### config.mk
export PLATFORM = asap7
export DESIGN_NAME = fft_bfly_addr_gen
export DESIGN_NICKNAME = d
export VERILOG_FILES = /design/src/rtl/fft_pkg.sv /design/src/rtl/fft_delay_line.sv /design/src/rtl/fft_bfly_addr_gen.sv
export SDC_FILE = /design/constraint.sdc
export NUM_CORES = 1
export LEC_CHECK = 0
export ABC_CLOCK_PERIOD_IN_PS = 590
export BUFFER_PORTS_ARGS = -buffer_cell BUFx2_ASAP7_75t_R
export CAP_MARGIN = 20
export CORE_ASPECT_RATIO = 1.75
export CORE_MARGIN = 1
export CORE_UTILIZATION = 57
export CORNER = WC
export DETAILED_ROUTE_END_ITERATION = 6
export GPL_TIMING_DRIVEN = 0
export PLACE_DENSITY = 0.9
export SYNTH_ARGS = -nofsm -noshare
export SYNTH_HDL_FRONTEND = slang
export SYNTH_SLANG_ARGS = --single-unit
### constraint.sdc
# times in ps, capacitances in fF
create_clock -name i_clk -period 590 [get_ports i_clk]
set_input_delay 29.5 -clock i_clk [delete_from_list [all_inputs] [get_ports i_clk]]
set_output_delay 29.5 -clock i_clk [all_outputs]
set_load 2 [all_outputs]
### src/rtl/fft_pkg.sv
// rtl/fft_pkg.sv - shared widths, FSM state type and width helpers for the FFT address sequencer.
package fft_pkg;

    localparam int LOG2N_DEF = 4;
    localparam int CPLX_W    = 16;
    localparam int FP8_W     = 8;

    typedef enum logic [1:0] {
        IDLE  = 2'd0,
        RUN   = 2'd1,
        FLUSH = 2'd2,
        DONE  = 2'd3
    } fsm_state_t;

    function automatic int addr_w(input int log2n);
        return log2n;
    endfunction

    function automatic int tw_w(input int log2n);
        return log2n - 1;
    endfunction

    function automatic int stage_w(input int log2n);
        return (log2n <= 2) ? 1 : $clog2(log2n);
    endfunction

endpackage

### src/rtl/fft_delay_line.sv
// rtl/fft_delay_line.sv - async-reset shift register carrying {valid,addr_a,addr_b} to write-back.
module fft_delay_line #(
    parameter int W     = 9,
    parameter int DEPTH = 2
) (
    input  logic         i_clk,
    input  logic         i_rst_n,
    input  logic [W-1:0] i_d,
    output logic [W-1:0] o_q
);

    logic [W-1:0] r_sr [DEPTH];

    always_ff @(posedge i_clk or negedge i_rst_n) begin
        if (!i_rst_n) begin
            for (int i = 0; i < DEPTH; i++) r_sr[i] <= '0;
        end else begin
            r_sr[0] <= i_d;
            for (int i = 1; i < DEPTH; i++) r_sr[i] <= r_sr[i-1];
        end
    end

    assign o_q = r_sr[DEPTH-1];

endmodule

### src/rtl/fft_bfly_addr_gen.sv
// rtl/fft_bfly_addr_gen.sv - radix-2 DIT butterfly read/twiddle/write-back address sequencer.
module fft_bfly_addr_gen
    import fft_pkg::*;
#(
    parameter int LOG2N    = LOG2N_DEF,
    parameter int PIPE_LAT = 2,
    localparam int AW = addr_w(LOG2N),
    localparam int TW = tw_w(LOG2N),
    localparam int SW = stage_w(LOG2N)
) (
    input  logic          i_clk,
    input  logic          i_rst_n,
    input  logic          i_start,
    output logic          o_busy,
    output logic          o_done,
    output logic          o_rd_en,
    output logic [AW-1:0] o_rd_addr_a,
    output logic [AW-1:0] o_rd_addr_b,
    output logic [TW-1:0] o_tw_addr,
    output logic          o_wr_en,
    output logic [AW-1:0] o_wr_addr_a,
    output logic [AW-1:0] o_wr_addr_b,
    output logic [SW-1:0] o_stage
);

    localparam int KW = LOG2N - 1;
    localparam int FW = (PIPE_LAT > 1) ? $clog2(PIPE_LAT) : 1;
    localparam int DW = 1 + 2 * AW;
    localparam logic [KW-1:0] K_LAST = '1;
    localparam logic [SW-1:0] S_LAST = SW'(LOG2N - 1);
    localparam logic [FW-1:0] F_LAST = FW'(PIPE_LAT - 1);

    fsm_state_t    r_state, w_next;
    logic [KW-1:0] r_k;
    logic [SW-1:0] r_s;
    logic [FW-1:0] r_fcnt;
    logic [AW-1:0] r_hold_a, r_hold_b;
    logic [TW-1:0] r_hold_tw;

    logic [AW-1:0] w_span, w_k_ext, w_pos, w_grp, w_a, w_b;
    logic [TW-1:0] w_tw;
    logic [DW-1:0] w_dl_q;

    // pos selects the element within a group, grp selects the group of 2*span entries
    assign w_span  = AW'(1) << r_s;
    assign w_k_ext = AW'(r_k);
    assign w_pos   = w_k_ext & (w_span - AW'(1));
    assign w_grp   = w_k_ext >> r_s;
    assign w_a     = ((w_grp << r_s) << 1) | w_pos;
    assign w_b     = w_a + w_span;
    assign w_tw    = TW'(w_pos) << (S_LAST - r_s);

    always_comb begin
        w_next = r_state;
        case (r_state)
            IDLE:    if (i_start) w_next = RUN;
            RUN:     if (r_k == K_LAST) w_next = FLUSH;
            FLUSH:   if (r_fcnt == F_LAST) w_next = (r_s == S_LAST) ? DONE : RUN;
            DONE:    w_next = IDLE;
            default: w_next = IDLE;
        endcase
    end

    always_ff @(posedge i_clk or negedge i_rst_n) begin
        if (!i_rst_n) begin
            r_state   <= IDLE;
            r_k       <= '0;
            r_s       <= '0;
            r_fcnt    <= '0;
            r_hold_a  <= '0;
            r_hold_b  <= '0;
            r_hold_tw <= '0;
        end else begin
            r_state <= w_next;
            case (r_state)
                IDLE: begin
                    if (i_start) begin
                        r_k <= '0;
                        r_s <= '0;
                    end
                end
                RUN: begin
                    r_hold_a  <= w_a;
                    r_hold_b  <= w_b;
                    r_hold_tw <= w_tw;
                    r_fcnt    <= '0;
                    r_k       <= (r_k == K_LAST) ? '0 : r_k + 1'b1;
                end
                FLUSH: begin
                    if (r_fcnt == F_LAST) begin
                        r_fcnt <= '0;
                        if (r_s != S_LAST) r_s <= r_s + 1'b1;
                    end else begin
                        r_fcnt <= r_fcnt + 1'b1;
                    end
                end
                default: ;
            endcase
        end
    end

    assign o_rd_en     = (r_state == RUN);
    assign o_busy      = (r_state == RUN) || (r_state == FLUSH);
    assign o_done      = (r_state == DONE);
    assign o_rd_addr_a = o_rd_en ? w_a  : r_hold_a;
    assign o_rd_addr_b = o_rd_en ? w_b  : r_hold_b;
    assign o_tw_addr   = o_rd_en ? w_tw : r_hold_tw;
    assign o_stage     = r_s;

    fft_delay_line #(
        .W     (DW),
        .DEPTH (PIPE_LAT)
    ) u_delay (
        .i_clk   (i_clk),
        .i_rst_n (i_rst_n),
        .i_d     ({o_rd_en, o_rd_addr_a, o_rd_addr_b}),
        .o_q     (w_dl_q)
    );

    assign o_wr_en     = w_dl_q[DW-1];
    assign o_wr_addr_a = w_dl_q[2*AW-1:AW];
    assign o_wr_addr_b = w_dl_q[AW-1:0];

endmodule
==> flow_summary_export.csv, run 1 <==
group,metric,value,unit
outcome,outcome,"finished, final reports clean",
route,detail_route.first_pass.iterations,3,
clocking,cts_root_buffer,"BUFx2_ASAP7_75t_R",
floorplanning,die_h,9.943,µm
power_and_ir_drop,clockPowerShare,13.3,%
grt,globalRouteOverflowTotal,0,
power_and_ir_drop,power_density,7573,nW/µm²
logic_synthesis,compound_cell_area_share_of_the_yosys_netlist,19.57,%
layout,post-route-util,74.45,%
clocking,cts_made_buffers,5,
route,detail_route.wirelength,350,µm
power_and_ir_drop,vdd_ir_drop_max,2.305,mV
placement,rd_place_congestion,0.5320,
setup_path,critical_path_cell_count,6,
power_and_ir_drop,netSwitchingPower,0.07513,mW
clocking,clock_network_latency_to_the_later_pin_of_the_worst_skew_pair,72,ps
logic_synthesis,synth_comb_area_leader,"compound AO/OA/AOI/OAI gates",
logic_synthesis,synthesis.area,20.56,µm²
sta,hold_viol_final,0,
sta,timing.clock.skew,5.943,ps
setup_path,critical_path_required,561,ps
layout,share_of_post_route_cells_with_drive_strength_above_1,39.90,%
floorplanning,design.portCount,28,
sta,final_max_slew_viol_count,0,
logic_synthesis,synth_simple_gate_area_share,9.858,%
logic_synthesis,synth_top_area_share,53.48,%
route,initialDrtViolationCount,5,
floorplanning,rows,29,
placement,buffer_ports.inserted,27,
route,routed-wl-m4,36,µm
placement,detailedPlace.worstSlack,223.8,ps
power_and_ir_drop,power.total,0.1979,mW
layout,layout.cells.non_filler,256,
clocking,cts_repair_resize_count,0,
logic_synthesis,yosys.cell_count.top_type,"DFFASRHQNx1_ASAP7_75t_R",
hold_path,min_path_type,"in2async",
grt,largest_net_degree_at_the_start_of_global_routing,30,
placement,place_inst,248,
sta,fmax,2191,MHz
sta,layout_setup_ws,133.6,ps
floorplanning,placeableCoreArea,35.09,µm²
power_and_ir_drop,share_comb_of_total_power,52.6,%
sta,min_period,456.4,ps
route,routed-wl-m3,200,µm
clocking,clk_pin_slew_worst_paths,40,ps
setup_path,timing.critical_path.slowest_stage_cell,"DFFASRHQNx1_ASAP7_75t_R",
logic_synthesis,yosys_register_bits,29,
layout,layout.nets,201,
power_and_ir_drop,power_leakage,262.3,nW
grt,global_route_wire_length_before_repair,571,µm
floorplanning,start_util,58.58,%
power_and_ir_drop,p_int,0.1225,mW
clocking,ctsHtreeMaxLevel,2,
sta,timing.max_slew.rel_slack,42.03,%
sta,min_period_over_period,77.36,%
clocking,tritoncts,"done",
logic_synthesis,synth.cells.most_frequent,"DFFASRHQNx1_ASAP7_75t_R (29), INVx1_ASAP7_75t_R (21), BUFx2_ASAP7_75t_R (12)",
logic_synthesis,synth_fa_ha_area_share,0,%
logic_synthesis,synth_async_sr_flop_share,100.0,%
setup_path,cp_cell_sequence,"INVx3, NAND2x2, INVx4, OA211x2, AO21x2, BUFx2",
setup_path,critPathArrivalTime,427,ps
setup_path,critical_path.endpoint_type,"primary output",
setup_path,crit_path_max_fanout,9,
layout,area.growth.synth_to_final,27.09,%
placement,place.detailed.hpwl,265,µm
logic_synthesis,yosys.cell_types.count,30,
route,ant_nets,0,
floorplanning,die-area,65.02,µm²
placement,dpl_cell_area,25.44,µm²
sta,setup_repair_after_global_routing_missed_its_margin,"false",
setup_path,critPathKind,"reg2out",
sta,tightest_slew,185.5,ps
sta,hold_slack,4.965,ps
floorplanning,die-width,6.539,µm
layout,antennaDiodeCount,0,
route,avgViaCountPerCell,5.320,
sta,fin_tns_setup,0,ps
power_and_ir_drop,sw_share,37.97,%
grt,grtUsageTotal,7.058,%
setup_path,worstRegToRegCells,5,
logic_synthesis,yosys.area_share.xor_xnor,1.560,%
route,number_of_drc_violations_after_detailed_routing,0,
logic_synthesis,yosys.area.top_type,"DFFASRHQNx1_ASAP7_75t_R",
sta,setup_viol,0,
setup_path,cp_top_family,"flip-flops",
clocking,cts_sinks,29,
setup_path,reg2reg_setup_slack,250,ps
logic_synthesis,synth-seq-area-share,53.48,%
logic_synthesis,yosysWarnings,1,
flow_run,drv_cap,0,
setup_path,timing.critical_path.slowest_cell_delay,111,ps
grt,number_of_global_route_vias_before_repair,1250,
route,drt-m2-wl,97,µm
setup_path,cp_num_buf_inv,3,
power_and_ir_drop,sequential_share_of_power,34.1,%
clocking,cts-root-to-sink-buffers,2,
route,top_metal_used,"M5",
route,routedWlPerCell,1.367,µm
route,via_count,1362,
layout,design_area,26.13,µm²
logic_synthesis,synthesis.area_per_instance,0.1523,µm²
logic_synthesis,ys_top_cells_by_area,"DFFASRHQNx1_ASAP7_75t_R (53%), INVx1_ASAP7_75t_R (4.5%), BUFx2_ASAP7_75t_R (4.3%), OA21x2_ASAP7_75t_R (4.0%), AO21x1_ASAP7_75t_R (3.4%)",
setup_path,worst_setup_path_start_kind,"register",
logic_synthesis,post_syn_instances,135,
logic_synthesis,synthFlopType,"DFFASRHQNx1_ASAP7_75t_R",
-- state kept, by name, summed over array words and instances, names as in the netlist --
name,flops
r_k,3
u_delay.r_sr,9
r_hold_tw,3
u_delay.o_q,9
r_state,2
r_fcnt,1
o_stage,2
-- cell families after synthesis --
kind of cell,count (synthesis)
AOI/OAI and AO/OA,36
xor gates and xnor gates,2
buffers and inverters,45
DFF,29
other,1
and+or+nand+nor,22
-- layout by cell type (no fill, tap or decap), drive strengths merged --
| master | Yosys | routed |
|---|---|---|
| AO22 | 1 | 1 |
| NOR2 | 5 | 5 |
| OA211 | 4 | 4 |
| OAI22 | 3 | 3 |
| BUF | 18 | 53 |
| AO32 | 1 | 1 |
| OAI21 | 4 | 4 |
| XNOR2 | 1 | 1 |
| AOI21 | 3 | 3 |
| TIEHI | 1 | 29 |
| XOR2 | 1 | 1 |
| NAND2 | 1 | 1 |
| AND3 | 5 | 5 |
| OR4 | 3 | 3 |
| OA21 | 8 | 8 |
| INV | 27 | 27 |
| OA22 | 1 | 1 |
| DFFASRHQN | 29 | 29 |
| AO21 | 9 | 9 |
| AND2 | 3 | 3 |
| AOI22 | 1 | 1 |
| OR3 | 5 | 5 |
| AO221 | 1 | 1 |
-- metal layers --
metal / vias to the layer above / global-route usage, %
M4: 22 / 2.561
M2: 710 / 12.52
M3: 110 / 15.68
M1: 520 / -
M7: - / 0
M6: 0 / 0
M5: 0 / 3.340
-- power by group through the flow --
| stage | Sequential [mW] | Combinational [mW] | Clock, mW |
|---|---|---|---|
| 6_report | 0.0674 | 0.104 | 0.0264 |
| 5_1_grt | 0.0681 | 0.109 | 0.0277 |
| 4_1_cts | 0.0674 | 0.104 | 0.0266 |
| 3_5_place_dp | 0.0687 | 0.104 | 0 |
| 3_3_place_gp | 0.0684 | 0.102 | 0 |
| 2_1_floorplan | 0.0677 | 0.0795 | 0 |
-- worst paths after layout --
check                                           start                          to
setup / recovery               r_state[0]$_DFFE_PN0P_              o_rd_addr_b[2]
hold / removal                                i_rst_n      r_state[1]$_DFFE_PN0P_
setup reg to reg               r_state[0]$_DFFE_PN0P_      r_hold_tw[2]$_DFF_PN0_
hold reg to reg            u_delay.r_sr[17]$_DFF_PN0_    u_delay.o_q[8]$_DFF_PN0_
max in group asynchronous                     i_rst_n  u_delay.r_sr[16]$_DFF_PN0_
min in group i_clk                            i_start          r_k[2]$_DFFE_PN0P_
-- worst register-to-register path: stages, from the launching register on --
cell and delay (ps):
DFFASRHQNx1_ASAP7_75t_R 111, INVx3_ASAP7_75t_R 29, NAND2x2_ASAP7_75t_R 47, INVx4_ASAP7_75t_R 31
OA211x2_ASAP7_75t_R 64, AOI21x1_ASAP7_75t_R 25
-- cell type report --
cell class	instances	area, µm²
buffer	18	1.808
clock buffer	7	0.6124
fill	200	8.967
inverter	27	1.341
multi-input combinational	60	6.371
sequential	29	10.99
tap	58	1.691
tie	29	1.268
timing repair buffer	28	2.041
-- timing repair --
action,CTS,global route
hold buffers,1,0
endpoints found under the hold margin,29,0
setup buffers,0,0
Power figures use the tool's default switching activity.
==> run 2: changes to the inputs <==
--- a/config.mk
+++ b/config.mk
@@ -5,16 +5,16 @@
 export SDC_FILE = /design/constraint.sdc
 export NUM_CORES = 1
 export LEC_CHECK = 0
-export ABC_CLOCK_PERIOD_IN_PS = 590
+export ABC_CLOCK_PERIOD_IN_PS = 390
 export BUFFER_PORTS_ARGS = -buffer_cell BUFx2_ASAP7_75t_R
 export CAP_MARGIN = 20
 export CORE_ASPECT_RATIO = 1.75
 export CORE_MARGIN = 1
-export CORE_UTILIZATION = 57
+export CORE_UTILIZATION = 50
 export CORNER = WC
 export DETAILED_ROUTE_END_ITERATION = 6
 export GPL_TIMING_DRIVEN = 0
-export PLACE_DENSITY = 0.9
+export PLACE_DENSITY = 0.84
 export SYNTH_ARGS = -nofsm -noshare
 export SYNTH_HDL_FRONTEND = slang
 export SYNTH_SLANG_ARGS = --single-unit
==> constraint.sdc (replaced) <==
# times in ps, capacitances in fF
create_clock -name i_clk -period 390 [get_ports i_clk]
set_input_delay 19.5 -clock i_clk [delete_from_list [all_inputs] [get_ports i_clk]]
set_output_delay 19.5 -clock i_clk [all_outputs]
set_load 2 [all_outputs]
==> run 2 against run 1 <==
The flow now finishes with violations (setup timing). Combinational power rose by 89%. Die area rose by 10%. First-iteration DRC count rose by 120%. Clock skew rose by 1.6 ps. Via count rose by 11%. Sequential power rose by 50%. Register-to-register slack got worse by 230 ps.
==> flow_summary_export.csv, run 2 (same netlist as run 1, synthesis figures left out) <==
group,metric,value,unit
outcome,outcome,"complete, but fails checks",
outcome,failing_checks,"setup timing",
placement,rd_place_congestion,0.5359,
grt,number_of_global_route_vias_before_repair,1478,
flow_run,drv_cap,0,
sta,hold_slack,9.440,ps
route,number_of_drc_violations_after_detailed_routing,0,
sta,timing.clock.skew,7.505,ps
setup_path,cp_top_family,"flip-flops",
floorplanning,start_util,51.11,%
clocking,ctsHtreeMaxLevel,2,
setup_path,reg2reg_setup_slack,23,ps
layout,antennaDiodeCount,0,
sta,timing.max_slew.rel_slack,41.06,%
sta,setup_viol,6,
route,detail_route.first_pass.iterations,4,
setup_path,reg2reg_capture_point,"r_state[1]$_DFFE_PN0P_",
hold_path,min_path_type,"in2reg",
floorplanning,die-area,71.77,µm²
clocking,clock_network_latency_to_the_later_pin_of_the_worst_skew_pair,74,ps
grt,largest_net_degree_at_the_start_of_global_routing,30,
layout,final_common_cell,"BUFx2_ASAP7_75t_R",
setup_path,critPathArrivalTime,393,ps
setup_path,crit_path_max_fanout,7,
sta,fmax,2425,MHz
sta,layout_setup_ws,-22.44,ps
grt,global_route_wire_length_before_repair,670,µm
sta,tightest_slew,188.6,ps
floorplanning,rows,31,
setup_path,critical_path.reg2reg.startpoint,"o_stage[1]$_DFFE_PN0P_",
layout,area.growth.synth_to_final,43.83,%
setup_path,critical_path.endpoint_type,"primary output",
clocking,tritoncts,"done",
setup_path,critical_path_required,371,ps
power_and_ir_drop,power_leakage,341.0,nW
clocking,cts_root_buffer,"BUFx2_ASAP7_75t_R",
floorplanning,design.portCount,28,
setup_path,critPathKind,"reg2out",
layout,layout.cells.most_common_list,"BUFx2_ASAP7_75t_R (55), DFFASRHQNx1_ASAP7_75t_R (29), TIEHIx1_ASAP7_75t_R (29), INVx1_ASAP7_75t_R (21), BUFx3_ASAP7_75t_R (13)",
layout,design_area,29.57,µm²
setup_path,worst_setup_path_start_kind,"register",
sta,min_period_over_period,105.8,%
clocking,cts-root-to-sink-buffers,2,
layout,share_of_post_route_cells_with_drive_strength_above_1,48.91,%
grt,globalRouteOverflowTotal,0,
setup_path,cp_cell_sequence,"BUFx6f, OR3x1, OA211x2, AO21x2, BUFx6f",
route,ant_nets,0,
layout,layout.nets,231,
power_and_ir_drop,power_density,11940,nW/µm²
placement,buffer_ports.inserted,27,
setup_path,critical-path-top-cell-by-count,"BUFx6f_ASAP7_75t_R",
clocking,cts_sinks,29,
sta,hold_viol_final,0,
setup_path,critical_path.endpoint,"o_rd_addr_b[2]",
route,avgViaCountPerCell,5.210,
placement,place.detailed.hpwl,268.7,µm
sta,final_max_slew_viol_count,0,
setup_path,worstRegToRegCells,8,
setup_path,timing.critical_path.slowest_cell_delay,109,ps
placement,detailedPlace.worstSlack,36.15,ps
setup_path,cp_num_buf_inv,2,
clocking,clk_pin_slew_worst_paths,45,ps
placement,dpl_cell_area,25.56,µm²
floorplanning,die_h,10.48,µm
grt,grtUsageTotal,7.270,%
power_and_ir_drop,vdd_ir_drop_max,5.058,mV
setup_path,critical_path_cell_count,5,
setup_path,cp-startpoint,"o_stage[1]$_DFFE_PN0P_",
sta,fin_tns_setup,-75.64,ps
clocking,cts_made_buffers,5,
route,detail_route.wirelength,401,µm
power_and_ir_drop,power.total,0.3531,mW
floorplanning,die-width,6.847,µm
route,via_count,1516,
hold_path,worstHoldStart,"i_start",
route,routedWlPerCell,1.378,µm
floorplanning,placeableCoreArea,40.23,µm²
sta,min_period,412.4,ps
sta,setup_repair_after_global_routing_missed_its_margin,"true",
setup_path,timing.critical_path.slowest_stage_cell,"DFFASRHQNx1_ASAP7_75t_R",
route,initialDrtViolationCount,11,
[run 2: changes by cell type in the layout (fill, tap and decap cells not counted), sizes merged]
cell / change
BUF: +31
[run 2: through the flow]
| step | std cells | util [%] |
|---|---|---|
| floorplan | 163 | - |
| global placement | 252 | 63.54 |
| detailed placement | 252 | 63.54 |
| CTS | 286 | 72.02 |
| global route | 291 | 73.50 |
| finish | 291 | 73.50 |
[run 2: worst min-delay path by stage]
stage                     depth (start not counted)                      to  slack (ps)
after CTS                                         4      r_k[2]$_DFFE_PN0P_          10
after floorplan                                   0  o_stage[0]$_DFFE_PN0P_          -9
final                                             4      r_k[2]$_DFFE_PN0P_           9
after global placement                            1  r_state[1]$_DFFE_PN0P_          61
after global routing                              4      r_k[2]$_DFFE_PN0P_           6
after detailed placement                          1  r_state[0]$_DFFE_PN0P_          64
[run 2: worst reg2reg max path, stage by stage, from the launching register on]
cell                     delay, ps
DFFASRHQNx1_ASAP7_75t_R        109
BUFx6f_ASAP7_75t_R              42
BUFx6f_ASAP7_75t_R              29
NOR2x2_ASAP7_75t_R              14
BUFx2_ASAP7_75t_R               26
BUFx2_ASAP7_75t_R               24
OA21x2_ASAP7_75t_R              28
AO32x1_ASAP7_75t_R              38
BUFx2_ASAP7_75t_R               29
[run 2: routing by layer]
| metal | wire length [µm] | GRT usage, % | vias to the layer above |
|---|---|---|---|
| M1 | - | - | 581 |
| M2 | 121 | 12.91 | 831 |
| M3 | 232 | 17.14 | 85 |
| M4 | 30 | 2.085 | 19 |
| M5 | 16 | 2.847 | 0 |
| M6 | 0 | 0 | 0 |
| M7 | 0 | 0 | - |
[run 2: final cells by class]
cell class                      instances  area (µm²)
Fill cell                             211       10.66
Sequential cell                        29       10.99
Inverter                               27       1.341
Buffer                                 17       1.735
Clock buffer                            8      0.9185
Tap cell                               62       1.808
Multi-Input combinational cell         60       6.503
Timing Repair Buffer                   59       5.001
Tie cell                               29       1.268
[run 2: power by group]
part | total (mW) | leakage (nW) | switching [mW] | internal, mW
clock | 0.0550 | 15.6 | 0.0230 | 0.0320
combinational | 0.197 | 259 | 0.0912 | 0.106
sequential | 0.101 | 66.1 | 0.00969 | 0.0914
[run 2: timing repair]
item / 4_1_cts / 5_1_grt
cloned: 0 / 0
setup buffers: 24 / 5
hold buffers: 3 / 0
endpoints found under the hold margin: 30 / 0
resized for setup: 17 / 9
pin swaps: 8 / 4
setup endpoints to repair: 11 / 13
==> run 3: changes to the inputs <==
--- a/config.mk
+++ b/config.mk
@@ -5,11 +5,10 @@
 export SDC_FILE = /design/constraint.sdc
 export NUM_CORES = 1
 export LEC_CHECK = 0
-export ABC_CLOCK_PERIOD_IN_PS = 390
+export ABC_CLOCK_PERIOD_IN_PS = 330
 export BUFFER_PORTS_ARGS = -buffer_cell BUFx2_ASAP7_75t_R
 export CAP_MARGIN = 20
 export CORE_ASPECT_RATIO = 1.75
-export CORE_MARGIN = 1
 export CORE_UTILIZATION = 50
 export CORNER = WC
 export DETAILED_ROUTE_END_ITERATION = 6
==> constraint.sdc (replaced) <==
# times in ps, capacitances in fF
create_clock -name i_clk -period 330 [get_ports i_clk]
set_input_delay 16.5 -clock i_clk [delete_from_list [all_inputs] [get_ports i_clk]]
set_output_delay 16.5 -clock i_clk [all_outputs]
set_load 2 [all_outputs]
==> run 3 against run 2 <==
The flow still finishes with violations (setup timing). Critical endpoint unchanged. Largest power group unchanged. Register-to-register slack worse by 57 ps. Wire length up 1.0%. Power up 23%. Via count up 0.53%.
==> flow_summary_export.csv, run 3 (same netlist as run 1, synthesis figures left out) <==
group,metric,value,unit
sta,final_max_slew_viol_count,0,
route,detail_route.wirelength,405,µm
power_and_ir_drop,sequential_share_of_power,27.7,%
route,detail_route.first_pass.iterations,2,
layout,area.growth.synth_to_final,46.88,%
setup_path,critical_path.endpoint_type,"primary output",
floorplanning,die_h,10.48,µm
floorplanning,start_util,51.11,%
clocking,cts_made_buffers,5,
route,routedWlPerCell,1.397,µm
sta,timing.max_slew.rel_slack,41.06,%
setup_path,timing.critical_path.slowest_stage_cell,"DFFASRHQNx1_ASAP7_75t_R",
grt,number_of_global_route_vias_before_repair,1518,
route,via_count,1524,
clocking,tritoncts,"done",
setup_path,cp_top_family,"flip-flops",
power_and_ir_drop,share_comb_of_total_power,57.2,%
clocking,cts_root_buffer,"BUFx2_ASAP7_75t_R",
sta,min_period_over_period,124.3,%
setup_path,critPathArrivalTime,394,ps
setup_path,critPathKind,"reg2out",
floorplanning,die-width,6.847,µm
layout,share_of_post_route_cells_with_drive_strength_above_1,49.12,%
sta,setup_repair_after_global_routing_missed_its_margin,"true",
layout,final_common_cell,"BUFx2_ASAP7_75t_R",
floorplanning,design.portCount,28,
placement,place.detailed.hpwl,268.7,µm
outcome,outcome,"complete, but fails checks",
setup_path,critical_path_required,314,ps
sta,tightest_slew,188.6,ps
placement,dpl_cell_area,25.56,µm²
setup_path,cp_cell_sequence,"NAND2x2, INVx4, OA211x2, AO21x2, BUFx6f",
sta,fmax,2437,MHz
power_and_ir_drop,power_density,14330,nW/µm²
placement,buffer_ports.inserted,27,
power_and_ir_drop,power_leakage,364.3,nW
clocking,cts_sinks,29,
power_and_ir_drop,sw_share,34.65,%
sta,min_period,410.3,ps
layout,layout.cells.most_common_list,"BUFx2_ASAP7_75t_R (43), DFFASRHQNx1_ASAP7_75t_R (29), TIEHIx1_ASAP7_75t_R (29), INVx1_ASAP7_75t_R (21), BUFx3_ASAP7_75t_R (18)",
setup_path,crit_path_max_fanout,6,
layout,design_area,30.20,µm²
clocking,cts-root-to-sink-buffers,2,
hold_path,min_path_type,"in2reg",
sta,timing.clock.skew,6.807,ps
setup_path,timing.critical_path.slowest_cell_delay,121,ps
power_and_ir_drop,clockPowerShare,15.1,%
clocking,clk_pin_slew_worst_paths,44,ps
outcome,failing_checks,"setup timing",
sta,hold_viol_final,0,
flow_run,drv_cap,0,
floorplanning,rows,31,
sta,layout_setup_ws,-80.32,ps
floorplanning,die-area,71.77,µm²
route,ant_nets,0,
placement,rd_place_congestion,0.5359,
grt,global_route_wire_length_before_repair,690,µm
clocking,clock_network_latency_to_the_later_pin_of_the_worst_skew_pair,75,ps
route,avgViaCountPerCell,5.255,
sta,setup_viol,19,
grt,largest_net_degree_at_the_start_of_global_routing,30,
grt,grtUsageTotal,7.438,%
setup_path,cp_num_buf_inv,2,
power_and_ir_drop,vdd_ir_drop_max,5.588,mV
clocking,ctsHtreeMaxLevel,2,
layout,layout.nets,230,
power_and_ir_drop,p_int,0.2823,mW
grt,globalRouteOverflowTotal,0,
power_and_ir_drop,netSwitchingPower,0.1499,mW
layout,antennaDiodeCount,0,
setup_path,worst_setup_path_start_kind,"register",
power_and_ir_drop,power.total,0.4326,mW
floorplanning,placeableCoreArea,40.23,µm²
route,initialDrtViolationCount,13,
route,number_of_drc_violations_after_detailed_routing,0,
==> run 3: per-layer routing <==
metal  routed length [µm]  global-route usage [%]  vias up
M7                      0                       0        -
M3                    234                   17.61       92
M4                     31                   2.028       18
M5                     17                   2.904        0
M1                      -                       -      579
M2                    121                   13.23      835
M6                      0                       0        0
==> run 3: final timing paths <==
path | slack (ps) | to | cells after the start | startpoint
setup / recovery | -80 | o_rd_addr_b[2] | 5 | r_state[1]$_DFFE_PN0P_
hold / removal | 7 | r_k[2]$_DFFE_PN0P_ | 4 | i_start
setup reg to reg | -34 | r_hold_tw[2]$_DFF_PN0_ | 7 | o_stage[1]$_DFFE_PN0P_
hold reg to reg | 70 | u_delay.o_q[8]$_DFF_PN0_ | 1 | u_delay.r_sr[17]$_DFF_PN0_
max in group asynchronous | 266 | u_delay.o_q[3]$_DFF_PN0_ | 3 | i_rst_n
min in group asynchronous | 13 | r_state[0]$_DFFE_PN0P_ | 3 | i_rst_n
==> run 3: power by group through the flow <==
stage | clock, mW | combinational, mW | sequential [mW]
final | 0.0653 | 0.248 | 0.120
after global routing | 0.0679 | 0.258 | 0.121
after CTS | 0.0654 | 0.236 | 0.120
after detailed placement | 0 | 0.185 | 0.123
after global placement | 0 | 0.183 | 0.122
after floorplan | 0 | 0.142 | 0.121
==> run 3: timing repair <==
action                                  CTS  global route
hold buffers                              3             0
endpoints found under the setup margin   15            21
setup buffers                            27             4
endpoints found under the hold margin    30             0
pin swaps                                11             5
resized for setup                        38            12
==> run 3: cell type report <==
cell class | count | area, µm²
buffer | 16 | 1.677
clock buffer | 8 | 0.9185
fill | 207 | 10.03
inverter | 27 | 1.356
multi-input combinational | 60 | 6.561
sequential | 29 | 10.99
tap | 62 | 1.808
tie | 29 | 1.268
timing repair buffer | 59 | 5.613
==> run 3: metrics by stage <==
| step | setup WS [ps] | setup TNS (ps) | hold slack (ps) | utilization (%) | cells |
|---|---|---|---|---|---|
| finish | -80.32 | -817.9 | 7.156 | 75.06 | 290 |
| detailed placement | -20.85 | -57.95 | 61.04 | 63.54 | 252 |
| CTS | -75.16 | -719.8 | 6.844 | 74.08 | 289 |
| global placement | -18.48 | -38.19 | 57.71 | 63.54 | 252 |
| floorplan | 3.808 | 0 | -11.75 | - | 163 |
| global route | -90.92 | -1004 | 2.941 | 75.06 | 290 |
==> run 3: worst min-delay path, delay by kind of cell <==
family                 cells  cell delay [ps]
AOI/OAI and AO/OA          2               51
buffers and inverters      2               43
